[src/rtl/mem_pkg.sv]
// rtl/mem_pkg.sv - shared command encodings, FSM state type and width defaults for the RAM port arbiter
package mem_pkg;

   localparam int AW_DEF = 9;
   localparam int DW_DEF = 16;

   localparam logic [1:0] MREAD  = 2'b11;
   localparam logic [1:0] MWRITE = 2'b10;
   localparam logic [1:0] MNONE  = 2'b01;

   typedef enum logic [1:0] {
      S_IDLE  = 2'd0,
      S_ISSUE = 2'd1,
      S_WAIT  = 2'd2,
      S_DONE  = 2'd3
   } arb_state_t;

   // Only real RAM operations may win arbitration; anything else is ignored.
   function automatic logic cmd_is_valid(input logic [1:0] cmd);
      return (cmd == MREAD) || (cmd == MWRITE);
   endfunction

endpackage

[src/rtl/mem_port_arbiter_rr_pick2.sv]
// rtl/mem_port_arbiter_rr_pick2.sv - combinational 2-way round-robin selector
module rr_pick2 (
   input  logic [1:0] req_i,
   input  logic       last_i,
   output logic       owner_o,
   output logic       valid_o
);

   // A lone requester wins; on a tie the port that was not served last wins.
   always_comb begin
      valid_o = |req_i;
      owner_o = 1'b0;
      if (req_i == 2'b11) begin
         owner_o = ~last_i;
      end else begin
         owner_o = req_i[1];
      end
   end

endmodule

[src/rtl/mem_port_arbiter.sv]
// rtl/mem_port_arbiter.sv - round-robin sharing of the single-port RAM between cpu and loader ports
module mem_port_arbiter
   import mem_pkg::*;
#(
   parameter int AW     = AW_DEF,
   parameter int DW     = DW_DEF,
   parameter int RD_LAT = 1
) (
   input  logic          clk,
   input  logic          reset,
   input  logic          req0,
   input  logic [1:0]    cmd0,
   input  logic [AW-1:0] addr0,
   input  logic [DW-1:0] wdata0,
   output logic          ack0,
   output logic [DW-1:0] rdata0,
   input  logic          req1,
   input  logic [1:0]    cmd1,
   input  logic [AW-1:0] addr1,
   input  logic [DW-1:0] wdata1,
   output logic          ack1,
   output logic [DW-1:0] rdata1,
   output logic [1:0]    grant,
   output logic          busy,
   output logic [1:0]    mem_cmd,
   output logic [AW-1:0] mem_addr,
   output logic [DW-1:0] write_data,
   input  logic [DW-1:0] read_data
);

   // Wait-state count loaded on entry to S_WAIT; S_WAIT lasts RD_LAT cycles.
   localparam logic [1:0] CNT_INIT = 2'(RD_LAT - 1);

   arb_state_t    state_q;
   logic          owner_q;
   logic          last_q;
   logic [1:0]    cmd_q;
   logic [1:0]    cnt_q;
   logic          ack0_q;
   logic          ack1_q;
   logic [DW-1:0] rdata0_q;
   logic [DW-1:0] rdata1_q;
   logic [1:0]    grant_q;
   logic [1:0]    mem_cmd_q;
   logic [AW-1:0] mem_addr_q;
   logic [DW-1:0] write_data_q;

   logic [1:0]    req_vld;
   logic          pick_owner;
   logic          pick_valid;
   logic [1:0]    cmd_d;
   logic [AW-1:0] addr_d;
   logic [DW-1:0] wdata_d;

   // Filter out requests carrying a non-RAM command before arbitration.
   always_comb begin
      req_vld[0] = req0 & cmd_is_valid(cmd0);
      req_vld[1] = req1 & cmd_is_valid(cmd1);
   end

   rr_pick2 u_pick (
      .req_i   (req_vld),
      .last_i  (last_q),
      .owner_o (pick_owner),
      .valid_o (pick_valid)
   );

   // Fields of the winning port, latched only when leaving S_IDLE.
   always_comb begin
      cmd_d   = pick_owner ? cmd1   : cmd0;
      addr_d  = pick_owner ? addr1  : addr0;
      wdata_d = pick_owner ? wdata1 : wdata0;
   end

   // Arbitration FSM; every RAM-facing output and handshake is a register here.
   always_ff @(posedge clk) begin
      if (reset) begin
         state_q      <= S_IDLE;
         owner_q      <= 1'b0;
         last_q       <= 1'b1;
         cmd_q        <= MNONE;
         cnt_q        <= 2'd0;
         ack0_q       <= 1'b0;
         ack1_q       <= 1'b0;
         rdata0_q     <= '0;
         rdata1_q     <= '0;
         grant_q      <= 2'b00;
         mem_cmd_q    <= MNONE;
         mem_addr_q   <= '0;
         write_data_q <= '0;
      end else begin
         ack0_q <= 1'b0;
         ack1_q <= 1'b0;
         case (state_q)
            S_IDLE: begin
               if (pick_valid) begin
                  owner_q      <= pick_owner;
                  cmd_q        <= cmd_d;
                  mem_cmd_q    <= cmd_d;
                  mem_addr_q   <= addr_d;
                  write_data_q <= wdata_d;
                  grant_q      <= pick_owner ? 2'b10 : 2'b01;
                  state_q      <= S_ISSUE;
               end
            end
            S_ISSUE: begin
               if (cmd_q == MWRITE) begin
                  // The write strobe is exactly the one ISSUE cycle.
                  mem_cmd_q <= MNONE;
                  ack0_q    <= ~owner_q;
                  ack1_q    <= owner_q;
                  state_q   <= S_DONE;
               end else begin
                  // Keep MREAD and the address on the RAM until data is captured.
                  cnt_q   <= CNT_INIT;
                  state_q <= S_WAIT;
               end
            end
            S_WAIT: begin
               if (cnt_q == 2'd0) begin
                  if (owner_q) begin
                     rdata1_q <= read_data;
                  end else begin
                     rdata0_q <= read_data;
                  end
                  mem_cmd_q <= MNONE;
                  ack0_q    <= ~owner_q;
                  ack1_q    <= owner_q;
                  state_q   <= S_DONE;
               end else begin
                  cnt_q <= cnt_q - 2'd1;
               end
            end
            S_DONE: begin
               last_q  <= owner_q;
               grant_q <= 2'b00;
               state_q <= S_IDLE;
            end
            default: begin
               state_q <= S_IDLE;
            end
         endcase
      end
   end

   // Outputs are pure register taps; busy decodes the registered state only.
   always_comb begin
      ack0       = ack0_q;
      ack1       = ack1_q;
      rdata0     = rdata0_q;
      rdata1     = rdata1_q;
      grant      = grant_q;
      busy       = (state_q != S_IDLE);
      mem_cmd    = mem_cmd_q;
      mem_addr   = mem_addr_q;
      write_data = write_data_q;
   end

endmodule
[config.mk]
export PLATFORM = asap7
export DESIGN_NAME = mem_port_arbiter
export DESIGN_NICKNAME = d
export VERILOG_FILES = /design/src/rtl/mem_pkg.sv /design/src/rtl/mem_port_arbiter_rr_pick2.sv /design/src/rtl/mem_port_arbiter.sv
export SDC_FILE = /design/constraint.sdc
export NUM_CORES = 1
export LEC_CHECK = 0
export ABC_AREA = 1
export BUFFER_PORTS_ARGS = -buffer_cell BUFx2_ASAP7_75t_R
export CORE_ASPECT_RATIO = 1.75
export CORE_UTILIZATION = 40
export CORNER = TC
export CTS_CLUSTER_DIAMETER = 5
export DETAILED_ROUTE_END_ITERATION = 10
export GPL_ROUTABILITY_DRIVEN = 0
export GPL_TIMING_DRIVEN = 1
export HOLD_SLACK_MARGIN = 3.0
export PLACE_DENSITY = 0.66
export SKIP_LAST_GASP = 1
export SYNTH_ARGS = -nofsm -noshare
export SYNTH_HDL_FRONTEND = slang
export SYNTH_SLANG_ARGS = --single-unit
export TNS_END_PERCENT = 50
[constraint.sdc]
# times in ps, capacitances in fF
create_clock -name clk -period 480 [get_ports clk]
set_input_delay 48 -clock clk [delete_from_list [all_inputs] [get_ports clk]]
set_output_delay 48 -clock clk [all_outputs]
set_load 1 [all_outputs]
[asap7_excerpts/config.mk]
# Excerpt of asap7/config.mk
# The design's config.mk overrides what is set with ?=.
export DONT_USE_CELLS          = *x1p*_ASAP7* *xp*_ASAP7*
export DONT_USE_CELLS          += SDF* ICG*
export IO_PLACER_H             ?= M4
export IO_PLACER_V             ?= M5
export MIN_ROUTING_LAYER       ?= M2
export MIN_CLK_ROUTING_LAYER   ?= M4
export MAX_ROUTING_LAYER       ?= M7
[asap7_excerpts/tech.lef]
# Excerpt of asap7/lef/asap7_tech_1x_201209.lef
LAYER M1
  TYPE ROUTING ;
  DIRECTION VERTICAL ;
  PITCH 0.036 ;
  WIDTH 0.018 ;
END M1
LAYER M2
  TYPE ROUTING ;
  DIRECTION HORIZONTAL ;
  WIDTH 0.018 ;
  PITCH 0.045 0.036 ;
END M2
LAYER M3
  TYPE ROUTING ;
  DIRECTION VERTICAL ;
  PITCH 0.036 ;
  WIDTH 0.018 ;
END M3
LAYER M4
  TYPE ROUTING ;
  DIRECTION HORIZONTAL ;
  PITCH 0.048 ;
  WIDTH 0.024 ;
END M4
LAYER M5
  TYPE ROUTING ;
  DIRECTION VERTICAL ;
  PITCH 0.048 ;
  WIDTH 0.024 ;
END M5
LAYER M6
  TYPE ROUTING ;
  DIRECTION HORIZONTAL ;
  PITCH 0.064 ;
  WIDTH 0.032 ;
END M6
LAYER M7
  TYPE ROUTING ;
  DIRECTION VERTICAL ;
  PITCH 0.064 ;
  WIDTH 0.032 ;
  TYPE ROUTING ;
  DIRECTION VERTICAL ;
END M7
# Excerpt of asap7/lef/asap7sc7p5t_28_R_1x_220121a.lef
SITE asap7sc7p5t
  CLASS CORE ;
  SIZE 0.054 BY 0.270 ;
END asap7sc7p5t
[asap7_excerpts/setRC.tcl]
# Excerpt of asap7/setRC.tcl
# Resistance in kohm and capacitance in fF, per um of wire. Final timing uses extracted values instead.
set_layer_rc -layer M2 -resistance 4.62311E-02 -capacitance 1.84542E-01
set_layer_rc -layer M3 -resistance 3.63251E-02 -capacitance 1.53955E-01
set_layer_rc -layer M4 -resistance 2.03083E-02 -capacitance 1.89434E-01
set_layer_rc -layer M5 -resistance 1.93005E-02 -capacitance 1.71593E-01
set_layer_rc -layer M6 -resistance 1.18619E-02 -capacitance 1.76146E-01
set_layer_rc -layer M7 -resistance 1.25311E-02 -capacitance 1.47030E-01
set_wire_rc -signal -resistance 3.23151E-02 -capacitance 1.73323E-01
set_wire_rc -clock -resistance 5.13971E-02 -capacitance 1.44549E-01
[asap7_excerpts/cells.lib]
/* Parts of the Liberty data used for synthesis and timing (excerpt, values as in the source). It
   holds, for a selection of cell families, the type with the most instances after synthesis of the
   first run. Some cells of the worst setup path after layout of the first run are included. Some of
   that path's arcs have their delay table, in full. Units and nominal conditions, the same in each
   file, are given once. Other cells, attributes and tables are omitted. */
/* asap7/lib/NLDM/asap7sc7p5t_AO_RVT_TT_nldm_211120.lib.gz */
library (asap7sc7p5t_AO_RVT_TT_nldm_211120) {
  delay_model : table_lookup;
  capacitive_load_unit (1,ff);
  leakage_power_unit : "1pW";
  time_unit : "1ps";
  voltage_unit : "1V";
  input_threshold_pct_fall : 50;
  input_threshold_pct_rise : 50;
  nom_temperature : 25;
  nom_voltage : 0.7;
  output_threshold_pct_fall : 50;
  output_threshold_pct_rise : 50;
  slew_lower_threshold_pct_fall : 10;
  slew_lower_threshold_pct_rise : 10;
  slew_upper_threshold_pct_fall : 90;
  slew_upper_threshold_pct_rise : 90;
  operating_conditions (PVT_0P7V_25C) {
    process : 1;
    temperature : 25;
    voltage : 0.7;
  }
  lu_table_template (delay_template_7x7_x1) {
    variable_1 : input_net_transition;
    variable_2 : total_output_net_capacitance;
  }
  cell (AOI21x1_ASAP7_75t_R) {
    area : 0.11664;
    leakage_power () {
      value : 126.959;
    }
    pin (Y) {
      direction : output;
      function : "(!A1 * !B) + (!A2 * !B)";
      timing () {
        related_pin : "A1";
        timing_sense : negative_unate;
        timing_type : combinational;
        cell_rise (delay_template_7x7_x1) {
          index_1 ("5, 10, 20, 40, 80, 160, 320");
          index_2 ("0.36, 0.72, 1.44, 2.88, 5.76, 11.52, 23.04");
          values ( \
            "8.22399, 9.76198, 12.7172, 18.4167, 29.631, 51.928, 96.4664", \
            "9.4793, 11.0027, 13.9756, 19.7324, 31.0021, 53.3398, 97.9314", \
            "11.3523, 13.1862, 16.4899, 22.2574, 33.635, 56.0495, 100.545", \
            "14.0244, 16.2676, 20.1967, 27.066, 38.7575, 61.2457, 105.968", \
            "17.652, 20.5983, 25.655, 34.1031, 48.176, 71.9546, 116.575", \
            "22.6712, 26.352, 33.1994, 44.1674, 61.6613, 90.2957, 138.16", \
            "30.0148, 35.0415, 43.6457, 58.3242, 81.2766, 117.094, 175.025" \
          );
        }
      }
    }
    pin (A1) {
      direction : input;
      capacitance : 1.11252;
      rise_capacitance : 1.09883;
      fall_capacitance : 1.11252;
    }
    pin (A2) {
      direction : input;
      capacitance : 0.963289;
      rise_capacitance : 0.963289;
      fall_capacitance : 0.962465;
    }
    pin (B) {
      direction : input;
      capacitance : 1.13437;
      rise_capacitance : 1.13437;
      fall_capacitance : 1.1324;
    }
  }
}
/* asap7/lib/NLDM/asap7sc7p5t_INVBUF_RVT_TT_nldm_220122.lib.gz */
library (asap7sc7p5t_INVBUF_RVT_TT_nldm_211120) {
  lu_table_template (delay_template_7x7_x1) {
    variable_1 : input_net_transition;
    variable_2 : total_output_net_capacitance;
  }
  cell (INVx1_ASAP7_75t_R) {
    area : 0.04374;
    leakage_power () {
      value : 51.1588;
    }
    pin (Y) {
      direction : output;
      function : "!A";
      timing () {
        related_pin : "A";
        timing_sense : negative_unate;
        timing_type : combinational;
        cell_fall (delay_template_7x7_x1) {
          index_1 ("5, 10, 20, 40, 80, 160, 320");
          index_2 ("0.72, 1.44, 2.88, 5.76, 11.52, 23.04, 46.08");
          values ( \
            "6.00518, 8.39622, 13.0781, 22.4237, 41.1426, 78.379, 153.031", \
            "7.71302, 10.1596, 14.8368, 24.1492, 42.761, 80.0613, 154.617", \
            "10.1061, 13.3743, 18.4017, 27.697, 46.399, 83.5346, 158.105", \
            "13.269, 17.8226, 24.5832, 35.049, 53.655, 90.7296, 165.181", \
            "17.3575, 23.7179, 33.1966, 47.1425, 68.0362, 105.158, 179.514", \
            "22.5185, 31.2389, 44.3655, 63.7283, 92.1292, 134.491, 208.906", \
            "28.6074, 40.4989, 58.5851, 85.3283, 124.678, 182.428, 267.697" \
          );
        }
      }
    }
    pin (A) {
      direction : input;
      capacitance : 0.619928;
      rise_capacitance : 0.619928;
      fall_capacitance : 0.619647;
    }
  }
}
/* asap7/lib/NLDM/asap7sc7p5t_OA_RVT_TT_nldm_211120.lib.gz */
library (asap7sc7p5t_OA_RVT_TT_nldm_211120) {
  cell (OAI21x1_ASAP7_75t_R) {
    area : 0.11664;
    leakage_power () {
      value : 140.085;
    }
    pin (Y) {
      direction : output;
      function : "(!A1 * !A2) + (!B)";
    }
    pin (A1) {
      direction : input;
      capacitance : 1.1124;
      rise_capacitance : 1.1124;
      fall_capacitance : 1.09705;
    }
    pin (A2) {
      direction : input;
      capacitance : 0.952497;
      rise_capacitance : 0.952497;
      fall_capacitance : 0.952422;
    }
    pin (B) {
      direction : input;
      capacitance : 1.25069;
      rise_capacitance : 1.24855;
      fall_capacitance : 1.25069;
    }
  }
}
/* asap7/lib/NLDM/asap7sc7p5t_SEQ_RVT_TT_nldm_220123.lib */
library (asap7sc7p5t_SEQ_RVT_TT_nldm_220123) {
  cell (DFFHQNx1_ASAP7_75t_R) {
    area : 0.2916;
    leakage_power () {
      value : 229.737;
    }
    pin (QN) {
      direction : output;
      function : "IQN";
    }
    pin (CLK) {
      direction : input;
      capacitance : 0.474736;
      rise_capacitance : 0.474467;
      fall_capacitance : 0.474736;
    }
    pin (D) {
      direction : input;
      capacitance : 0.558822;
      rise_capacitance : 0.558822;
      fall_capacitance : 0.555706;
    }
    ff (IQN,IQNN) {
      clocked_on : "CLK";
      next_state : "!D";
    }
  }
}
/* asap7/lib/NLDM/asap7sc7p5t_SIMPLE_RVT_TT_nldm_211120.lib.gz */
library (asap7sc7p5t_SIMPLE_RVT_TT_nldm_211120) {
  cell (AND2x2_ASAP7_75t_R) {
    area : 0.08748;
    leakage_power () {
      value : 149.786;
    }
    pin (Y) {
      direction : output;
      function : "(A * B)";
    }
    pin (A) {
      direction : input;
      capacitance : 0.483326;
      rise_capacitance : 0.483326;
      fall_capacitance : 0.470103;
    }
    pin (B) {
      direction : input;
      capacitance : 0.526322;
      rise_capacitance : 0.526025;
      fall_capacitance : 0.526322;
    }
  }
}
Use of the excerpt's cells after synthesis of the first run:

Instances and area
* INVx1: count 73, area of all instances 3.193 um^2
* DFFHQNx1: count 71, area of all instances 20.704 um^2
* AOI21x1: count 69, area of all instances 8.048 um^2
* OAI21x1: count 41, area of all instances 4.782 um^2
* AND2x2: count 38, area of all instances 3.324 um^2
* types not in the excerpt (20): count 137, area of all instances 14.697 um^2
* all cells: count 429, area of all instances 54.748 um^2

Slew, load and delay along the final worst setup path of the first run:

Loads are pin plus wire capacitance. Wire resistance can move a delay away from a plain table lookup.

* kind: flip-flop to flip-flop
* launch clock arrival: 61.2 ps

Arc by arc
* DFFHQNx1: timing arc CLK to QN, transitions rise to rise, wire delay to the input 0.0 ps, input slew 21.2 ps, output load 6.54 fF, arc delay 81.4 ps, output arrival 142.6 ps
* AND2x4: timing arc B to Y, transitions rise to rise, wire delay to the input 0.5 ps, input slew 69.2 ps, output load 29.94 fF, arc delay 59.3 ps, output arrival 202.4 ps
* INVx1: timing arc A to Y, transitions rise to fall, wire delay to the input 4.2 ps, input slew 77.2 ps, output load 1.75 fF, arc delay 25.3 ps, output arrival 231.8 ps
* NOR2x1: timing arc A to Y, transitions fall to rise, wire delay to the input 0.1 ps, input slew 29.4 ps, output load 22.69 fF, arc delay 100.2 ps, output arrival 332.1 ps
* AOI21x1: timing arc A2 to Y, transitions rise to fall, wire delay to the input 4.0 ps, input slew 209.6 ps, output load 1.25 fF, arc delay 28.6 ps, output arrival 364.7 ps
* AOI21x1: timing arc A1 to Y, transitions fall to rise, wire delay to the input 0.1 ps, input slew 37.7 ps, output load 0.73 fF, arc delay 16.0 ps, output arrival 380.8 ps

* arrival time: 380.8 ps
* required time: 527.1 ps
* setup slack: 146.3 ps

==> results of run 1 <==
cell usage after synthesis, types with 3 or more instances:
| cell | instances |
|---|---|
| BUFx2 | 10 |
| NAND3x1 | 23 |
| NAND2x2 | 5 |
| INVx1 | 73 |
| NAND2x1 | 21 |
| BUFx3 | 10 |
| AND3x1 | 8 |
| OA21x2 | 3 |
| AND4x1 | 3 |
| NOR2x1 | 37 |
| AND2x2 | 38 |
| AO21x1 | 3 |
| DFFHQNx1 | 71 |
| OAI21x1 | 41 |
| AOI21x1 | 69 |
through the flow:
stage	instance area, um2	hold WS [ps]	setup slack [ps]	total power, mW	std cells
after floorplan	54.7	55.3	239	0.345	429
after global placement	65.9	65.5	155	0.379	659
after detailed placement	65.9	66.5	150	0.381	659
after CTS	67.4	6.13	145	0.484	674
after global routing	67.4	4.29	128	0.498	674
final	67.4	7.36	146	0.480	674
per-layer routing:
layer / up-vias / global-route usage, % / wire length [um] / share of wire [%]
M1: 1601 / - / - / -
M2: 1932 / 14.2 / 418 / 37
M3: 164 / 15.8 / 559 / 50
M4: 62 / 3.14 / 88 / 7.9
M5: 0 / 3.01 / 52 / 4.7
M6: 0 / 0 / 0 / 0
M7: - / 0 / 0 / 0
critical path, delay by kind of cell (launching register included):
family                 cells  cell delay, ps
AO/OA/AOI/OAI              2              45
buffers and inverters      1              25
flip-flops                 1              81
AND/OR/NAND/NOR            2             159
flip-flops by register name, summed over array words and instances, names as in the netlist, 9 cells and up:
| register | flops |
|---|---|
| write_data | 16 |
| rdata1 | 16 |
| rdata0 | 16 |
| mem_addr | 9 |
cell type report:
class / count / area (um2) / area share (%)
multi-input cells: 259 / 28.3 / 41.9
flip-flops and latches: 71 / 20.7 / 30.7
repair buffers: 140 / 10.2 / 15.2
inverters: 75 / 3.38 / 5.02
well taps: 114 / 3.32 / 4.93
clock buffers: 15 / 1.49 / 2.21
where the power goes:
part	internal [mW]	leakage (nW)	switching (mW)
Sequential	0.205	15.8	0.0121
Clock	0.0511	1.69	0.0572
Combinational	0.0657	39.2	0.0883
Total	0.322	56.7	0.158
cells by family after synthesis:
kind of cell / share of synthesized area (%)
and+or+nand+nor: 26.6
xor gates and xnor gates: 0.293
AOI/OAI and AO/OA: 24.7
DFF: 37.8
buffers and inverters: 10.5
final timing paths:
check / start / endpoint / slack (ps) / depth (start not counted)
hold / removal: wdata1[3] / write_data[3] / 7 / 3
hold reg to reg: mem_cmd[0] / mem_cmd[0] / 66 / 3
setup reg to reg: state_q[1] / write_data[5] / 146 / 5
setup / recovery: state_q[1] / write_data[5] / 146 / 5
==> flow_summary_export.csv, run 1 <==
group,metric,value,unit
pwr,leakage,56.7,nW
synthesis,synth.area.top_cells,"DFFHQNx1 (38%), AOI21x1 (15%), OAI21x1 (8.7%)",
floorplan,num_io_pins,138,
cts,cts_tree,"built",
route,drtIter0Drc,56,
sta,skew,3.59,ps
sta,setup_viol,0,
floorplan,placementRows,57,
cts,ctsResizeCount,0,
critical_path,cp_slowest_stage_delay,100,ps
global_route,grt-ovfl-total,0,
critical_path,cp_common_cell,"AOI21x1",
route,via_per_inst,5.58,
route,vias,3759,
cells_and_area,fin_util,49.8,%
critical_path,cpMaxStageDelayCell,"NOR2x1",
synthesis,synth_cell_types,25,
sta,hold_viol_final,0,
cells_and_area,fin_nets,630,
pwr,power_density,7120,nW/um2
critical_path,worst_setup_path_start_kind,"flop",
synthesis,syn_area_per_cell,0.128,um2
outcome,status,"finished, final reports clean",
synthesis,synth_warnings,1,
cts,clock_path_buffers,2,
placement,numPortBuffers,137,
route,drc,0,
synthesis,async_reset_ff_share,0,%
route,drtAntennaViolNets,0,
synthesis,syn_area,54.7,um2
sta,rsz0062_at_grt,"no",
cts,cts_setup_buffers,0,
cts,htree_levels,3,
global_route,grt_max_degree,37,
floorplan,dieArea,189,um2
sta,finalSetupTns,0,ps
pwr,vdd_drop_max,1.44,mV
cts,numCtsBuffers,9,
route,wl_per_cell,1.66,um
synthesis,synth-seq-cells,71,
critical_path,end_kind,"flop",
critical_path,critPathRequiredTime,527,ps
cells_and_area,area_delta_synth_final,23.2,%
cells_and_area,final_common_cell,"BUFx2",
cells_and_area,fill_cells,757,
cts,cts_root_buf,"BUFx4",
global_route,grt_pass1_vias,4025,
sta,slew_violations,0,
cts,clkSlewWorstSetupHoldPaths,22,ps
sta,min_period_over_period,69.5,%
hold_path,holdCritPathClass,"in2reg",
floorplan,start_util,40.4,%
sta,fmax,3000,MHz
synthesis,synth_top_area_share,37.8,%
cells_and_area,drive_gt1_share,37.3,%
synthesis,synthesis.nets,503,
cts,cts.sinks,71,
route,routed_wirelength,1.12,mm
sta,worst_pin_slew,236,ps
global_route,grt_pass1_wl,1.83,mm
critical_path,critical_path_class,"reg2reg",
synthesis,synth-seq-area-share,37.8,%
floorplan,die_height,17.5,um
route,first_pass_iters,3,
cells_and_area,final_cell_mix,"BUFx2 (140), INVx1 (72), DFFHQNx1 (71)",
sta,min_period,334,ps
sta,slew_headroom,26.4,%
floorplan,placeableCoreArea,135,um2
synthesis,synthFlopType,"DFFHQNx1",
job,maxCapViolCount,0,
synthesis,synth_cells,429,
synthesis,synth_area_leader_cell,"DFFHQNx1",
critical_path,crit_chain,"AND2x4 -> INVx1 -> NOR2x1 -> AOI21x1 -> AOI21x1",
cts,clock_latency,61,ps
global_route,track_usage,7.41,%
placement,dpl.hpwl,888,um
cts,hold_buffers,0,
critical_path,worst-path-max-fanout,23,
critical_path,cp.arrival,381,ps
cells_and_area,antenna_cells,0,
floorplan,die_width,10.8,um
No activity file was read; power rests on OpenSTA's default activity.
==> run 2: changes to the inputs <==
--- a/config.mk
+++ b/config.mk
@@ -15,7 +15,7 @@
 export GPL_ROUTABILITY_DRIVEN = 0
 export GPL_TIMING_DRIVEN = 1
 export HOLD_SLACK_MARGIN = 3.0
-export PLACE_DENSITY = 0.66
+export PLACE_DENSITY = 0.68
 export SKIP_LAST_GASP = 1
 export SYNTH_ARGS = -nofsm -noshare
 export SYNTH_HDL_FRONTEND = slang
==> constraint.sdc (replaced) <==
# times in ps, capacitances in fF
create_clock -name clk -period 290 [get_ports clk]
set_input_delay 29 -clock clk [delete_from_list [all_inputs] [get_ports clk]]
set_output_delay 29 -clock clk [all_outputs]
set_load 1 [all_outputs]
==> flow_summary_export.csv, run 2 (same netlist as run 1, synthesis figures left out) <==
group,metric,value,unit
outcome,status,"finished, final reports clean",
critical_path,worst_setup_path_start_kind,"flop",
cts,numCtsBuffers,9,
critical_path,worst-path-max-fanout,25,
cts,clock_latency,63,ps
critical_path,critical_path_class,"reg2reg",
cts,cts_setup_buffers,0,
sta,min_period,281,ps
placement,numPortBuffers,137,
cts,clock_path_buffers,2,
pwr,p_sw,0.273,mW
route,drtAntennaViolNets,0,
cts,cts_root_buf,"BUFx4",
cts,cts.sinks,71,
critical_path,cp_slowest_stage_delay,80,ps
pwr,pwr-share-seq,43.4,%
floorplan,placeableCoreArea,135,um2
sta,rsz0062_at_grt,"no",
sta,worst_pin_slew,124,ps
sta,min_period_over_period,96.9,%
cts,clkSlewWorstSetupHoldPaths,25,ps
global_route,track_usage,7.78,%
placement,placed_cells,668,
pwr,combPwrFrac,33.4,%
critical_path,cpMaxStageDelayCell,"DFFHQNx2",
global_route,grt_pass1_wl,1.94,mm
route,vias,4057,
sta,finalSetupTns,0,ps
sta,skew,4.79,ps
cells_and_area,drive_gt1_share,44.8,%
hold_path,holdCritPathClass,"in2reg",
global_route,grt_max_degree,33,
route,wl_per_cell,1.53,um
sta,slew_violations,0,
pwr,p_total,0.831,mW
sta,setup_viol,0,
floorplan,start_util,40.4,%
pwr,p_sw_share,32.8,%
sta,slew_headroom,61.2,%
placement,dpl.hpwl,912,um
pwr,power_density,11400,nW/um2
cells_and_area,area_delta_synth_final,33.7,%
pwr,leakage,63.6,nW
cells_and_area,final_common_cell,"BUFx2",
sta,holdWs,5.74,ps
cells_and_area,final_cell_mix,"BUFx2 (203), INVx1 (72), DFFHQNx1 (70)",
critical_path,crit_chain,"AND2x4 -> NAND2x2 -> INVx5 -> BUFx3 -> NAND3x1 -> AOI21x1 -> BUFx2",
floorplan,placementRows,57,
pwr,intPower,0.558,mW
global_route,grt-ovfl-total,0,
critical_path,cp.arrival,342,ps
floorplan,num_io_pins,138,
pwr,vdd_drop_max,2.67,mV
critical_path,end_kind,"flop",
job,maxCapViolCount,0,
cts,cts_tree,"built",
sta,fmax,3560,MHz
cells_and_area,multi_input_area,28.3,um2
global_route,grt_pass1_vias,4452,
floorplan,dieArea,189,um2
cells_and_area,antenna_cells,0,
route,via_per_inst,5.42,
route,first_pass_iters,2,
route,routed_wirelength,1.14,mm
cts,htree_levels,3,
cells_and_area,fill_cells,745,
critical_path,critPathRequiredTime,351,ps
floorplan,die_height,17.5,um
critical_path,ff2ff_setup_slack,9,ps
cells_and_area,final_cell_count_no_fill,748,
cells_and_area,fin_util,54.0,%
route,drc,0,
route,drtIter0Drc,43,
cells_and_area,regArea,20.7,um2
cells_and_area,fin_nets,703,
pwr,pwr-share-clk,23.2,%
floorplan,die_width,10.8,um
sta,hold_viol_final,0,
==> run 2: cell count changes in the layout (fill, tap and decap cells not counted), sizes merged <==
cell	change
INV	+2
BUF	+72
==> run 2: worst max-delay path: cells and delay by family, from the launching register on <==
| family | cells | cell delay [ps] |
|---|---|---|
| buf+inv | 3 | 94 |
| compound gates | 1 | 12 |
| flops | 1 | 80 |
| simple gates | 3 | 86 |
==> run 2: worst paths after layout <==
| kind | startpoint | end | depth (start not counted) |
|---|---|---|---|
| min reg2reg | mem_cmd[0] | mem_cmd[0] | 3 |
| max reg2reg | state_q[1] | write_data[15] | 7 |
| min | wdata0[14] | write_data[14] | 4 |
| max | state_q[1] | write_data[15] | 7 |
==> run 2: power by group through the flow <==
stage / sequential [mW] / combinational, mW / clock (mW)
CTS: 0.361 / 0.280 / 0.197
global route: 0.363 / 0.293 / 0.205
floorplan: 0.369 / 0.203 / 0
finish: 0.360 / 0.278 / 0.193
detailed placement: 0.373 / 0.261 / 0
global placement: 0.372 / 0.259 / 0
==> run 2: area by class of cell <==
| cell class | instances | area share (%) |
|---|---|---|
| Clock buffer | 14 | 2.05 |
| Clock inverter | 2 | 0.199 |
| Inverter | 75 | 4.62 |
| Multi-Input combinational cell | 259 | 38.7 |
| Sequential cell | 71 | 28.3 |
| Tap cell | 114 | 4.54 |
| Timing Repair Buffer | 213 | 21.6 |
==> run 2: through the flow <==
stage	setup slack (ps)	area (um2)
final	8.96	73.2
after detailed placement	27.2	66.8
after floorplan	49.4	54.7
after global routing	2.48	73.2
after global placement	31.6	66.8
after CTS	6.69	73.1
==> run 2: per-layer routing <==
layer | wire length [um] | part of all wire, % | vias up | track usage, %
M7 | 0 | 0 | - | 0
M3 | 589 | 52 | 186 | 17.1
M4 | 97 | 8.5 | 57 | 3.60
M6 | 0 | 0 | 0 | 0
M5 | 48 | 4.2 | 0 | 2.70
M2 | 406 | 36 | 2066 | 14.4
M1 | - | - | 1748 | -
==> run 2: what timing repair did <==
item | CTS | global route
hold endpoints to repair | 60 | 1
resized for setup | 0 | 1
endpoints found under the setup margin | 0 | 10
hold buffers | 63 | 1
